==> src/rtl/reg_file_banked_if.sv <==
// Inport/outport valid-ready bundle between the control unit and reg_file_banked.
// master = control unit / requester side, slave = register file.
interface reg_file_banked_if #(
  parameter int unsigned WIDTH = 16
);
  logic             in_req;
  logic             in_valid;
  logic [WIDTH-1:0] in_data;
  logic             in_ready;
  logic             out_req;
  logic [WIDTH-1:0] out_data;
  logic             out_valid;
  logic             out_ready;

  modport master (
    output in_req, in_valid, in_data, out_req, out_ready,
    input  in_ready, out_data, out_valid
  );

  modport slave (
    input  in_req, in_valid, in_data, out_req, out_ready,
    output in_ready, out_data, out_valid
  );
endinterface

==> src/rtl/reg_file_banked.sv <==
// Banked register file: NREGS GPRs (r0 = accumulator with LIFO backup), flags, SP, RA, I/O handshakes.
// Optional macro RF_BYPASS_EN: reads return the value being written on the same edge.
module reg_file_banked #(
  parameter int unsigned     WIDTH        = 16,
  parameter int unsigned     NREGS        = 8,
  parameter int unsigned     SHADOW_DEPTH = 4,
  parameter logic [WIDTH-1:0] SP_RESET    = WIDTH'(16'hFFFF),
  localparam int unsigned    AW           = $clog2(NREGS)
) (
  input  logic             clk,
  input  logic             rst,
  input  logic             wr_en,
  input  logic [AW-1:0]    wr_addr,
  input  logic [WIDTH-1:0] wr_data,
  input  logic [AW-1:0]    rd_addr_a,
  output logic [WIDTH-1:0] rd_data_a,
  input  logic [AW-1:0]    rd_addr_b,
  output logic [WIDTH-1:0] rd_data_b,
  input  logic             backup,
  input  logic             restore,
  output logic             shadow_full,
  output logic             shadow_empty,
  output logic             shadow_err,
  input  logic             page_wr,
  input  logic [3:0]       page_in,
  input  logic             compare_wr,
  input  logic [2:0]       compare_in,
  input  logic             int_wr,
  input  logic [8:0]       int_in,
  output logic [15:0]      flag_out,
  input  logic [1:0]       sp_op,
  input  logic [WIDTH-1:0] sp_in,
  output logic [WIDTH-1:0] sp_out,
  input  logic             ra_wr,
  input  logic [WIDTH-1:0] ra_in,
  output logic [WIDTH-1:0] ra_out,
  reg_file_banked_if.slave io
);

  localparam int unsigned CW    = $clog2(SHADOW_DEPTH + 1);
  localparam int unsigned IW    = (SHADOW_DEPTH > 1) ? $clog2(SHADOW_DEPTH) : 1;
  localparam int unsigned SLOTS = 1 << IW;
  localparam int unsigned FW    = 16;

  typedef enum logic {S_IDLE, S_BUSY} out_state_e;

  logic [WIDTH-1:0] r_regs     [NREGS];
  logic [WIDTH-1:0] w_reg_next [NREGS];
  logic [WIDTH-1:0] r_shadow   [SLOTS];
  logic [CW-1:0]    r_cnt;
  logic             r_err;
  logic [3:0]       r_page;
  logic [8:0]       r_int;
  logic [2:0]       r_cmp;
  logic [FW-1:0]    r_flag;
  logic [WIDTH-1:0] r_sp;
  logic [WIDTH-1:0] r_ra;
  logic [WIDTH-1:0] r_rd_a;
  logic [WIDTH-1:0] r_rd_b;
  logic [WIDTH-1:0] r_out_data;
  logic             r_out_valid;
  out_state_e       r_state;
  out_state_e       w_state_nxt;
  logic [WIDTH-1:0] w_out_data_nxt;
  logic             w_out_valid_nxt;
  logic             w_full;
  logic             w_empty;
  logic             w_capture;
  logic             w_push;
  logic             w_pop;
  logic             w_err_set;
  logic [IW-1:0]    w_push_idx;
  logic [IW-1:0]    w_top_idx;
  logic [WIDTH-1:0] w_rd_a;
  logic [WIDTH-1:0] w_rd_b;

  assign w_full     = (r_cnt == CW'(SHADOW_DEPTH));
  assign w_empty    = (r_cnt == '0);
  assign w_capture  = io.in_req && io.in_valid;
  assign w_push     = backup && !restore && !w_full;
  assign w_pop      = restore && !backup && !w_empty;
  assign w_err_set  = (backup && restore) || (backup && w_full) || (restore && w_empty);
  assign w_push_idx = IW'(r_cnt);
  assign w_top_idx  = IW'(r_cnt - CW'(1));

  // Next register values; r0 arbitration: capture > restore > write. An attempted restore always claims r0.
  always_comb begin
    w_reg_next = r_regs;
    for (int i = 1; i < int'(NREGS); i++) begin
      if (wr_en && (wr_addr == AW'(i))) w_reg_next[i] = wr_data;
    end
    if (w_capture) begin
      w_reg_next[0] = io.in_data;
    end else if (restore) begin
      if (w_pop) w_reg_next[0] = r_shadow[w_top_idx];
    end else if (wr_en && (wr_addr == '0)) begin
      w_reg_next[0] = wr_data;
    end
  end

`ifdef RF_BYPASS_EN
  assign w_rd_a = w_reg_next[rd_addr_a];
  assign w_rd_b = w_reg_next[rd_addr_b];
`else
  assign w_rd_a = r_regs[rd_addr_a];
  assign w_rd_b = r_regs[rd_addr_b];
`endif

  // Outport handshake: capture r0 on request in IDLE, hold until the consumer accepts.
  always_comb begin
    w_state_nxt     = r_state;
    w_out_data_nxt  = r_out_data;
    w_out_valid_nxt = r_out_valid;
    case (r_state)
      S_IDLE: begin
        if (io.out_req) begin
          w_state_nxt     = S_BUSY;
          w_out_data_nxt  = r_regs[0];
          w_out_valid_nxt = 1'b1;
        end
      end
      S_BUSY: begin
        if (io.out_ready) begin
          w_state_nxt     = S_IDLE;
          w_out_valid_nxt = 1'b0;
        end
      end
      default: w_state_nxt = S_IDLE;
    endcase
  end

  always_ff @(posedge clk) begin
    if (rst) r_state <= S_IDLE;
    else     r_state <= w_state_nxt;
  end

  always_ff @(posedge clk) begin
    if (rst) begin
      for (int i = 0; i < int'(NREGS); i++) r_regs[i] <= '0;
      for (int i = 0; i < int'(SLOTS); i++) r_shadow[i] <= '0;
      r_cnt       <= '0;
      r_err       <= 1'b0;
      r_page      <= '0;
      r_int       <= '0;
      r_cmp       <= '0;
      r_flag      <= '0;
      r_sp        <= SP_RESET;
      r_ra        <= '0;
      r_rd_a      <= '0;
      r_rd_b      <= '0;
      r_out_data  <= '0;
      r_out_valid <= 1'b0;
    end else begin
      r_regs <= w_reg_next;
      if (w_push) begin
        r_shadow[w_push_idx] <= r_regs[0];
        r_cnt                <= r_cnt + CW'(1);
      end else if (w_pop) begin
        r_cnt <= r_cnt - CW'(1);
      end
      if (w_err_set) r_err <= 1'b1;
      if (page_wr)    r_page <= page_in;
      if (int_wr)     r_int  <= int_in;
      if (compare_wr) r_cmp  <= compare_in;
      r_flag <= {r_page, r_int, r_cmp};
      case (sp_op)
        2'b01:   r_sp <= sp_in;
        2'b10:   r_sp <= r_sp - WIDTH'(1);
        2'b11:   r_sp <= r_sp + WIDTH'(1);
        default: r_sp <= r_sp;
      endcase
      if (ra_wr) r_ra <= ra_in;
      r_rd_a      <= w_rd_a;
      r_rd_b      <= w_rd_b;
      r_out_data  <= w_out_data_nxt;
      r_out_valid <= w_out_valid_nxt;
    end
  end

  assign rd_data_a    = r_rd_a;
  assign rd_data_b    = r_rd_b;
  assign shadow_full  = w_full;
  assign shadow_empty = w_empty;
  assign shadow_err   = r_err;
  assign flag_out     = r_flag;
  assign sp_out       = r_sp;
  assign ra_out       = r_ra;
  assign io.in_ready  = io.in_req;
  assign io.out_data  = r_out_data;
  assign io.out_valid = r_out_valid;

endmodule

==> src/flat_wrapper.sv <==
// flat-port wrapper written by rule: the top's interface ports become plain ports
module reg_file_banked_flat 
#(
  parameter int unsigned     WIDTH        = 16,
  parameter int unsigned     NREGS        = 8,
  parameter int unsigned     SHADOW_DEPTH = 4,
  parameter logic [WIDTH-1:0] SP_RESET    = WIDTH'(16'hFFFF),
  localparam int unsigned    AW           = $clog2(NREGS)
)
  (clk, rst, wr_en, wr_addr, wr_data, rd_addr_a, rd_data_a, rd_addr_b, rd_data_b, backup, restore, shadow_full, shadow_empty, shadow_err, page_wr, page_in, compare_wr, compare_in, int_wr, int_in, flag_out, sp_op, sp_in, sp_out, ra_wr, ra_in, ra_out, io_in_req, io_in_valid, io_in_data, io_out_req, io_out_ready, io_in_ready, io_out_data, io_out_valid);
  reg_file_banked_if #(.WIDTH(WIDTH)) io_i ();
  input  logic clk;
  input  logic rst;
  input  logic wr_en;
  input  logic [AW-1:0] wr_addr;
  input  logic [WIDTH-1:0] wr_data;
  input  logic [AW-1:0] rd_addr_a;
  output logic [WIDTH-1:0] rd_data_a;
  input  logic [AW-1:0] rd_addr_b;
  output logic [WIDTH-1:0] rd_data_b;
  input  logic backup;
  input  logic restore;
  output logic shadow_full;
  output logic shadow_empty;
  output logic shadow_err;
  input  logic page_wr;
  input  logic [3:0] page_in;
  input  logic compare_wr;
  input  logic [2:0] compare_in;
  input  logic int_wr;
  input  logic [8:0] int_in;
  output logic [15:0] flag_out;
  input  logic [1:0] sp_op;
  input  logic [WIDTH-1:0] sp_in;
  output logic [WIDTH-1:0] sp_out;
  input  logic ra_wr;
  input  logic [WIDTH-1:0] ra_in;
  output logic [WIDTH-1:0] ra_out;
  input wire logic [$bits(io_i.in_req)-1:0] io_in_req;
  input wire logic [$bits(io_i.in_valid)-1:0] io_in_valid;
  input wire logic [$bits(io_i.in_data)-1:0] io_in_data;
  input wire logic [$bits(io_i.out_req)-1:0] io_out_req;
  input wire logic [$bits(io_i.out_ready)-1:0] io_out_ready;
  output wire logic [$bits(io_i.in_ready)-1:0] io_in_ready;
  output wire logic [$bits(io_i.out_data)-1:0] io_out_data;
  output wire logic [$bits(io_i.out_valid)-1:0] io_out_valid;
  assign io_i.in_req = io_in_req;
  assign io_i.in_valid = io_in_valid;
  assign io_i.in_data = io_in_data;
  assign io_i.out_req = io_out_req;
  assign io_i.out_ready = io_out_ready;
  assign io_in_ready = io_i.in_ready;
  assign io_out_data = io_i.out_data;
  assign io_out_valid = io_i.out_valid;
  reg_file_banked #(.WIDTH(WIDTH), .NREGS(NREGS), .SHADOW_DEPTH(SHADOW_DEPTH), .SP_RESET(SP_RESET)) u_core (.clk(clk), .rst(rst), .wr_en(wr_en), .wr_addr(wr_addr), .wr_data(wr_data), .rd_addr_a(rd_addr_a), .rd_data_a(rd_data_a), .rd_addr_b(rd_addr_b), .rd_data_b(rd_data_b), .backup(backup), .restore(restore), .shadow_full(shadow_full), .shadow_empty(shadow_empty), .shadow_err(shadow_err), .page_wr(page_wr), .page_in(page_in), .compare_wr(compare_wr), .compare_in(compare_in), .int_wr(int_wr), .int_in(int_in), .flag_out(flag_out), .sp_op(sp_op), .sp_in(sp_in), .sp_out(sp_out), .ra_wr(ra_wr), .ra_in(ra_in), .ra_out(ra_out), .io(io_i));
endmodule
==> config.mk <==
export PLATFORM = ihp-sg13g2
export DESIGN_NAME = reg_file_banked_flat
export DESIGN_NICKNAME = d
export VERILOG_FILES = /design/src/rtl/reg_file_banked_if.sv /design/src/rtl/reg_file_banked.sv /design/src/flat_wrapper.sv
export SDC_FILE = /design/constraint.sdc
export NUM_CORES = 1
export LEC_CHECK = 0
export ABC_AREA = 1
export BUFFER_PORTS_ARGS = -buffer_cell sg13g2_buf_2
export CAP_MARGIN = 10
export CELL_PAD_IN_SITES_DETAIL_PLACEMENT = 1
export CELL_PAD_IN_SITES_GLOBAL_PLACEMENT = 1
export CORE_MARGIN = 25
export CORE_UTILIZATION = 30
export DETAILED_ROUTE_END_ITERATION = 6
export HOLD_SLACK_MARGIN = 0.03
export PLACE_DENSITY = 0.59
export SLEW_MARGIN = 10
export SYNTH_ARGS = -nofsm -noshare
export SYNTH_HDL_FRONTEND = slang
export SYNTH_SLANG_ARGS = --single-unit
==> constraint.sdc <==
create_clock -name clk -period 1.9 [get_ports clk]
set_input_delay 0.38 -clock clk [delete_from_list [all_inputs] [get_ports clk]]
set_output_delay 0.38 -clock clk [all_outputs]
set_load 0.01 [all_outputs]
Word-level counts from Yosys, hierarchy flattened --
Memories as Yosys holds them, arrays and structs flattened. Cells that the tools add are included.
Operators by class: add/sub/neg operators 4, order comparisons 2, eq/ne operators 14, muxes and demuxes 27, bitwise gates (word level) 3, reductions and logical operators 31
Operators by type and width (count):
- two-way mux 16 bit | 9
- binary-select mux 16 bit (select 3 bit) | 2
- one-hot mux 16 bit (3 select lines) | 1
- adder 16 x 1 -> 16 bit (second input constant) | 1
- logical AND 1 bit | 16
- OR reduction 16 bit | 1
- subtractor 16 x 1 -> 16 bit (second input constant) | 1
- equality test 3 bit (second input constant) | 5
- two-way mux 1 bit | 10
- >= comparator 4 bit (second input constant) | 2
- NOT 3 -> 4 bit | 2
- equality test 3 x 2 -> 1 bit (second input constant) | 2
- logical NOT 3 bit | 2
- two-way mux 3 bit | 2
- AND reduction 2 bit | 3
- nonzero test 3 bit | 2
- equality test 2 bit (second input constant) | 2
- logical NOT 1 bit | 4
- != test 2 bit (second input constant) | 2
- one-hot mux 1 bit (2 select lines) | 2
- adder 3 x 1 -> 3 bit (second input constant) | 1
- equality test 3 x 1 -> 1 bit (second input constant) | 1
- != test 3 x 1 -> 1 bit (second input constant) | 1
- subtractor 3 x 1 -> 3 bit (second input constant) | 1
- other kinds (5) | 6
Word-level totals: register bits after elaboration 246, bits in writable memories 64, input bits 104, logic and storage cells 103, memories 1
Memory list:
- u_core.r_shadow | words 4, width 16, read ports 1, clocked after memory_dff 0, wr ports 4, RTL line reg_file_banked.sv:49 | logic [WIDTH-1:0] r_shadow [SLOTS];

Logic depth before layout (Yosys ltp) --
Gate-level depths: netlist of run 1.
depth after elaboration 8, depth in mapped cells 20, depth with buffers taken out 19

Worst setup path after synthesis of run 1 --
No wires, ideal clock.
kind input-to-reg, from input port sp_op[0], to register u_core.r_sp[15] (netlist: u_core.sp_out[15]), setup time 120 ps, arrival time 1460 ps, required time 1780 ps, setup slack 319 ps, stages 18, path buffers 2, cell sequence buf_8 nand2_2 buf_8 xnor2_1 nor2_1 nand2_2 nand2_2 nand2_1 nand2_2 nand3_1 nand2_2 nand3_1 nand2_2 nand3_1 nand2_1 nand2_1 nand3_1 nand2_1
Between the ends: longest elaborated chain between the ends 2, elaborated cells on any way between the ends 5
RTL lines:
- start: declaration | RTL line flat_wrapper.sv:33 | input logic [1:0] sp_op;
- equality test 2 bit or equality test 2 x 1 -> 1 bit (tied branches) | RTL line reg_file_banked.sv:166 | case (sp_op)
- one-hot mux 16 bit (3 select lines) or nonzero test 3 bit (tied branches)
- end signal: assignment | RTL line reg_file_banked.sv:167 | 2'b01: r_sp <= sp_in;
- end signal: assignment | RTL line reg_file_banked.sv:168 | 2'b10: r_sp <= r_sp - WIDTH'(1);
- end signal: assignment | RTL line reg_file_banked.sv:169 | 2'b11: r_sp <= r_sp + WIDTH'(1);
- end: declaration | RTL line reg_file_banked.sv:56 | logic [WIDTH-1:0] r_sp;
Parallel ways exist; a longest one is shown, timed or not. A chain may end at the register's enable or synchronous reset.

Worst setup path after layout of run 1 --
Ends and elaborated chain as after synthesis.

==> flow_summary.yaml, run 1 <==
place:
  place_area_um2: 32700
  hpwl_um: 63100
  place.gp.congestion: 0.560
  portBuffers: 204
timing:
  setup_viol: 0
  setup_tns_ns: 0
  max_freq_mhz: 617
  holdWs_ns: 0.265
  fin_crit_ns: 1.62
  finalMaxSlewViolations: 0
  drv_fanout: 0
  max_slew_margin_pct: 82.5
  finalHoldViolCount: 0
  worst_pin_slew_ns: 0.440
  clock_skew_ns: 0.00658
  rsz0062_at_grt: "no"
  finalCritPeriodShare_pct: 85.3
route:
  wl_per_cell_um: 32.0
  viasPerCell: 5.73
  ant_nets: 0
  first_iter_violations: 588
  first_pass_iters: 5
  metal2_length_um: 37900
  wl_um: 78700
  drc: 0
  wl_metal3_um: 39900
  vias: 14088
  wl_metal4_um: 831
clock_tree:
  cts_resized: 0
  htreeDepth: 3
  clock_latency_ns: 0.28
  cts_num_sinks: 310
  cts_made_buffers: 48
  clk_pin_slew_worst_paths_ns: 0.02
  clock_path_buffers: 3
  cts_tree: "built"
  cts_hold_buf: 0
  cts_setup_buffers: 0
  cts-root-buf: "buf_16"
floorplan:
  ios: 205
  fp.dieH_um: 356
  std_cell_rows: 80
  die_w_um: 356
  core_area_um2: 92200
  floorplan.initialDensity_pct: 30.4
  dieArea_um2: 126000
  nWellTaps: 0
setup_path:
  r2r-start: "u_core.sp_out[1]"
  reg2reg_setup_slack_ns: 0.30
  cp_slowest_cell: "xnor2_1"
  cp-start-kind: "input pin"
  crit_path_cell_trace: "buf_2, nand2_2, xnor2_1, nor2_1, nand2_2, nand2_2, nand2_1, nand2_2, nand3_1, nand2_2, nand3_1, nand2_2, nand3_1, nand2_1, nand2_1, nand3_1, nand2_1"
  slowest_delay_ns: 0.16
  cp-end-kind: "register"
  cp.arrival_ns: 1.78
  criticalPathCategory: "input pin to register"
  worst_r2r_endpoint: "u_core.sp_out[15]"
  reg2reg_depth: 19
  path_common_cell: "nand2_2"
  critPathRequiredTime_ns: 2.06
  path_max_fanout: 8
finish:
  final_common_cell: "a21oi_1"
  synthToLayoutAreaGrowth_pct: 24.9
  stdcell_area_um2: 35000
  num-fill-cells: 6655
  fin_nets: 2561
  drive_above_1_share_pct: 13.2
  layout_common_cells: "a21oi_1, o21ai_1, dfrbpq_1, tiehi, buf_2"
  antennaDiodeCount: 0
hold_path:
  hp-class: "input pin to register"
  hold_end: "u_core.ra_out[15]"
  hp-start: "ra_in[15]"
  hold_path_depth: 3
pwr:
  power.leakage_uw: 3.52
  irDropWorstVdd_v: 0.00623
  power_density_nw_per_um2: 472
grt:
  grt_pass1_vias: 15157
  grt_pass1_wl_um: 116000
  antenna_found_initial: 0
  grt_overflow: 0
  track_usage_pct: 8.01
  grt_max_degree: 9
flow_run:
  drv_cap: 0
synthesis:
  synth-seq-cells: 310
  netlist.area_leader.share_pct: 54.2
  ys_seq_area_share_pct: 54.2
  avgSynthCellArea_um2: 15.4
  synth_cells: 1824
  yosys_warnings: 1
  synth.distinct_cells: 32
  synth_area_um2: 28000
  yosys-top-cells-area: "dfrbpq_1, a21oi_1, o21ai_1, nand2_1, inv_1"
  synth_top_area_cell: "dfrbpq_1"
status:
  status: "complete, no violations"
## synthesized netlist by cell type (all sizes together)
cell and number:
xor2 6, and4 2, a22oi 40, xnor2 12
nor2b 9, nor4 2, a221oi 60, a21oi 336
nand2 246, nand3 18, tiehi 1, inv 218
a21o 2, buf 155, nor3 7, mux2 1
nand4 6, o21ai 328, nand2b 3, nand3b 1
nor2 56, dfrbpq 310, and2 5
## through the flow
stage	cells	utilization [%]	power (µW)	setup slack, ns
2_1_floorplan	2133	-	10100	0.319
3_3_place_gp	2407	35.5	10700	0.0761
3_5_place_dp	2407	35.5	10800	0.0211
4_1_cts	2457	37.9	16600	0.309
5_1_grt	2457	37.9	17000	0.134
6_report	2457	37.9	16500	0.279
## flip-flops by register name (all words and copies together) (netlist names), 16 cells and up
name and cells:
u_core.r_regs 128, u_core.r_shadow 64, u_core.flag_out 16, u_core.io.out_data 16, u_core.ra_out 16, u_core.rd_data_a 16
u_core.rd_data_b 16, u_core.sp_out 16
## layer usage
metal | track usage, % | part of all wire (%) | up-vias
Metal5 | 0 | 0 | -
Metal4 | 0 | 1.1 | 0
Metal3 | 14.8 | 51 | 141
Metal2 | 17.4 | 48 | 6536
Metal1 | - | - | 7411
## cell families (layout without fill, tap and decap cells)
group | count (synthesis) | in the layout | share of synthesized area, %
and+or+nand+nor | 355 | 355 | 9.93
buffers and inverters | 373 | 697 | 8.54
other | 1 | 310 | 0.0259
muxes | 1 | 1 | 0.0648
xor gates and xnor gates | 18 | 18 | 0.933
DFF | 310 | 310 | 54.2
AOI/OAI and AO/OA | 766 | 766 | 26.3
## final cells by class
class | instances | area (µm²) | area share [%]
tie cells | 310 | 2250 | 6.43
repair buffers | 429 | 3680 | 10.5
inverters | 218 | 1200 | 3.43
multi-input cells | 1140 | 10400 | 29.8
flip-flops and latches | 310 | 15200 | 43.4
clock inverters | 1 | 7.26 | 0.0208
clock buffers | 49 | 2220 | 6.36
## critical path: cells and delay by family
| family | cells | cell delay [ns] |
|---|---|---|
| simple gates | 15 | 1.11 |
| buf+inv | 1 | 0.12 |
| xor+xnor | 1 | 0.16 |
## how the worst max path moves through the flow
stage / start / cells after the start / slack [ns] / to
detailed placement: sp_op[0] / 17 / 0.02 / u_core.sp_out[15]
global placement: sp_op[0] / 17 / 0.08 / u_core.sp_out[15]
global route: u_core.sp_out[1] / 19 / 0.13 / u_core.sp_out[15]
floorplan: sp_op[0] / 18 / 0.32 / u_core.sp_out[15]
CTS: u_core.sp_out[1] / 19 / 0.31 / u_core.sp_out[15]
finish: sp_op[0] / 17 / 0.28 / u_core.sp_out[15]
## where the power goes
| group | internal (µW) | switching, µW |
|---|---|---|
| clock network | 3760 | 2060 |
| registers | 9190 | 109 |
| logic | 455 | 946 |
Note: power is estimated with default switching activity, not from simulation.
==> inputs of run 2 (changes only) <==
--- a/config.mk
+++ b/config.mk
@@ -10,8 +10,10 @@
 export CAP_MARGIN = 10
 export CELL_PAD_IN_SITES_DETAIL_PLACEMENT = 1
 export CELL_PAD_IN_SITES_GLOBAL_PLACEMENT = 1
+export CORE_ASPECT_RATIO = 1.1
 export CORE_MARGIN = 25
 export CORE_UTILIZATION = 30
+export CTS_BUF_LIST = sg13g2_buf_8
 export DETAILED_ROUTE_END_ITERATION = 6
 export HOLD_SLACK_MARGIN = 0.03
 export PLACE_DENSITY = 0.59
==> run 2 against run 1 <==
  * Core utilization down 1.3 points
  * Die area about the same
  * Cell area down 3.1%
  * Wire length down 2.5%
  * Count of clock-buffer cells in the layout unchanged
==> flow_summary.yaml, run 2 (synthesis results as in run 1) <==
clock_tree:
  clock_latency_ns: 0.32
  cts_made_buffers: 48
  cts_setup_buffers: 0
  cts-root-buf: "buf_8"
  clock_path_buffers: 3
  cts_num_sinks: 310
  htreeDepth: 3
  cts_resized: 0
  cts_hold_buf: 0
  clk_pin_slew_worst_paths_ns: 0.04
  cts_tree: "built"
timing:
  finalMaxSlewViolations: 0
  drv_fanout: 0
  finalCritPeriodShare_pct: 86.2
  clock_skew_ns: 0.0126
  finalHoldViolCount: 0
  max_slew_margin_pct: 82.7
  max_freq_mhz: 611
  fin_crit_ns: 1.64
  holdWs_ns: 0.231
  finalWorstSetupSlack_ns: 0.262
  rsz0062_at_grt: "no"
  setup_viol: 0
  worst_pin_slew_ns: 0.435
route:
  drc: 0
  wl_um: 76700
  wl_per_cell_um: 31.2
  viasPerCell: 5.72
  vias: 14078
  first_iter_violations: 691
  ant_nets: 0
  first_pass_iters: 4
hold_path:
  hold_path_depth: 3
  hold_end: "u_core.ra_out[4]"
  hp-class: "input pin to register"
  hp-start: "ra_in[4]"
setup_path:
  slowest_delay_ns: 0.20
  cp_num_buf_inv: 4
  path_common_cell: "nand2_2"
  worst_r2r_endpoint: "u_core.sp_out[14]"
  cp.arrival_ns: 1.83
  reg2reg_depth: 19
  cp-start-kind: "input pin"
  crit_family: "buffers and inverters"
  cp-end-kind: "register"
  crit_path_cell_trace: "buf_2, nand2_2, buf_1, buf_1, buf_1, xor2_1, and2_1, nand2_2, nand2_2, nand2_2, nand3_1, nand3_1, nand2_1, o21ai_1"
  reg2reg_setup_slack_ns: 0.33
  r2r-start: "u_core.sp_out[1]"
  cp_slowest_cell: "buf_1"
  path_max_fanout: 8
  criticalPathCategory: "input pin to register"
  critPathRequiredTime_ns: 2.09
finish:
  drive_above_1_share_pct: 13.0
  num-fill-cells: 6715
  synthToLayoutAreaGrowth_pct: 21.0
  reg.largest.list: "u_core.r_regs (128), u_core.r_shadow (64)"
  seq_area_um2: 15200
  multiInputGateArea_um2: 10400
  fin_nets: 2565
  layout_common_cells: "a21oi_1, o21ai_1, dfrbpq_1, tiehi, buf_2"
  largest_register_ffs: 128
  antennaDiodeCount: 0
  final_common_cell: "a21oi_1"
  regMostFlops: "u_core.r_regs"
grt:
  track_usage_pct: 7.84
  grt_max_degree: 9
  antenna_found_initial: 0
  grt_pass1_wl_um: 114000
  grt_pass1_vias: 14984
  grt_overflow: 0
floorplan:
  ios: 205
  fp.dieH_um: 370
  die_w_um: 341
  nWellTaps: 0
  dieArea_um2: 126000
  floorplan.initialDensity_pct: 30.3
  std_cell_rows: 84
  core_area_um2: 92400
pwr:
  finalPower_uw: 14300
  power_density_nw_per_um2: 422
  irDropWorstVdd_v: 0.0148
  power.leakage_uw: 3.57
place:
  place.gp.congestion: 0.552
  hpwl_um: 62100
  portBuffers: 204
  place_ws_ns: -0.0514
status:
  status: "complete, no violations"
flow_run:
  drv_cap: 0
-- run 2: cell types whose count changed in the layout (fill, tap and decap cells not counted), sizes merged --
cell  delta
buf      +4
-- run 2: layout make-up --
type,count,share of cell area [%]
Sequential cell,310,44.8
Multi-Input combinational cell,1140,30.8
Clock buffer,49,3.41
Timing Repair Buffer,433,10.8
Inverter,218,3.54
Clock inverter,1,0.0214
Tie cell,310,6.64
-- run 2: worst max path at each step --
stage | from | end | slack [ns] | cells past startpoint
2_1_floorplan | sp_op[0] | u_core.sp_out[15] | 0.32 | 18
3_3_place_gp | sp_op[0] | u_core.sp_out[14] | 0.05 | 14
3_5_place_dp | sp_op[0] | u_core.sp_out[14] | -0.05 | 14
4_1_cts | sp_op[0] | u_core.sp_out[14] | 0.31 | 14
5_1_grt | u_core.r_cnt[0] | u_core.r_shadow[3][9] | 0.14 | 12
6_report | sp_op[1] | u_core.sp_out[14] | 0.26 | 14
-- run 2: worst reg2reg max path, stage by stage, from the launching register on --
cell	delay (ns)
dfrbpq_1	0.20
inv_2	0.04
nand3_1	0.10
a21oi_2	0.11
nand2_2	0.06
nand3_1	0.05
nand2_2	0.06
nand2_2	0.04
nand2_2	0.07
nand2_2	0.05
nand2_2	0.06
nand2_2	0.04
nand2_2	0.06
nand2_2	0.04
nand2_2	0.05
nand2_2	0.05
nand3_1	0.12
nand3_1	0.08
nand2_1	0.06
o21ai_1	0.09
-- run 2: per-layer routing --
layer   up-vias  routed length [µm]  track usage, %
Metal5        -                   7               0
Metal4        4                 902          0.0201
Metal3      168               36800            13.5
Metal2     6495               39000            18.2
Metal1     7411                   -               -
-- run 2: report_power, final --
group / switching [µW] / total [µW] / internal (µW)
Sequential: 106 / 9270 / 9160
Clock: 1740 / 3650 / 1910
Combinational: 931 / 1380 / 452
-- run 2: per-stage QoR --
stage / instance area (µm²) / instances / TNS, ns / utilization (%)
floorplan: 30300 / 2133 / 0 / -
global placement: 32700 / 2411 / 0 / 35.4
detailed placement: 32700 / 2411 / -0.0838 / 35.4
CTS: 33900 / 2461 / 0 / 36.7
global route: 33900 / 2461 / 0 / 36.7
finish: 33900 / 2461 / 0 / 36.7
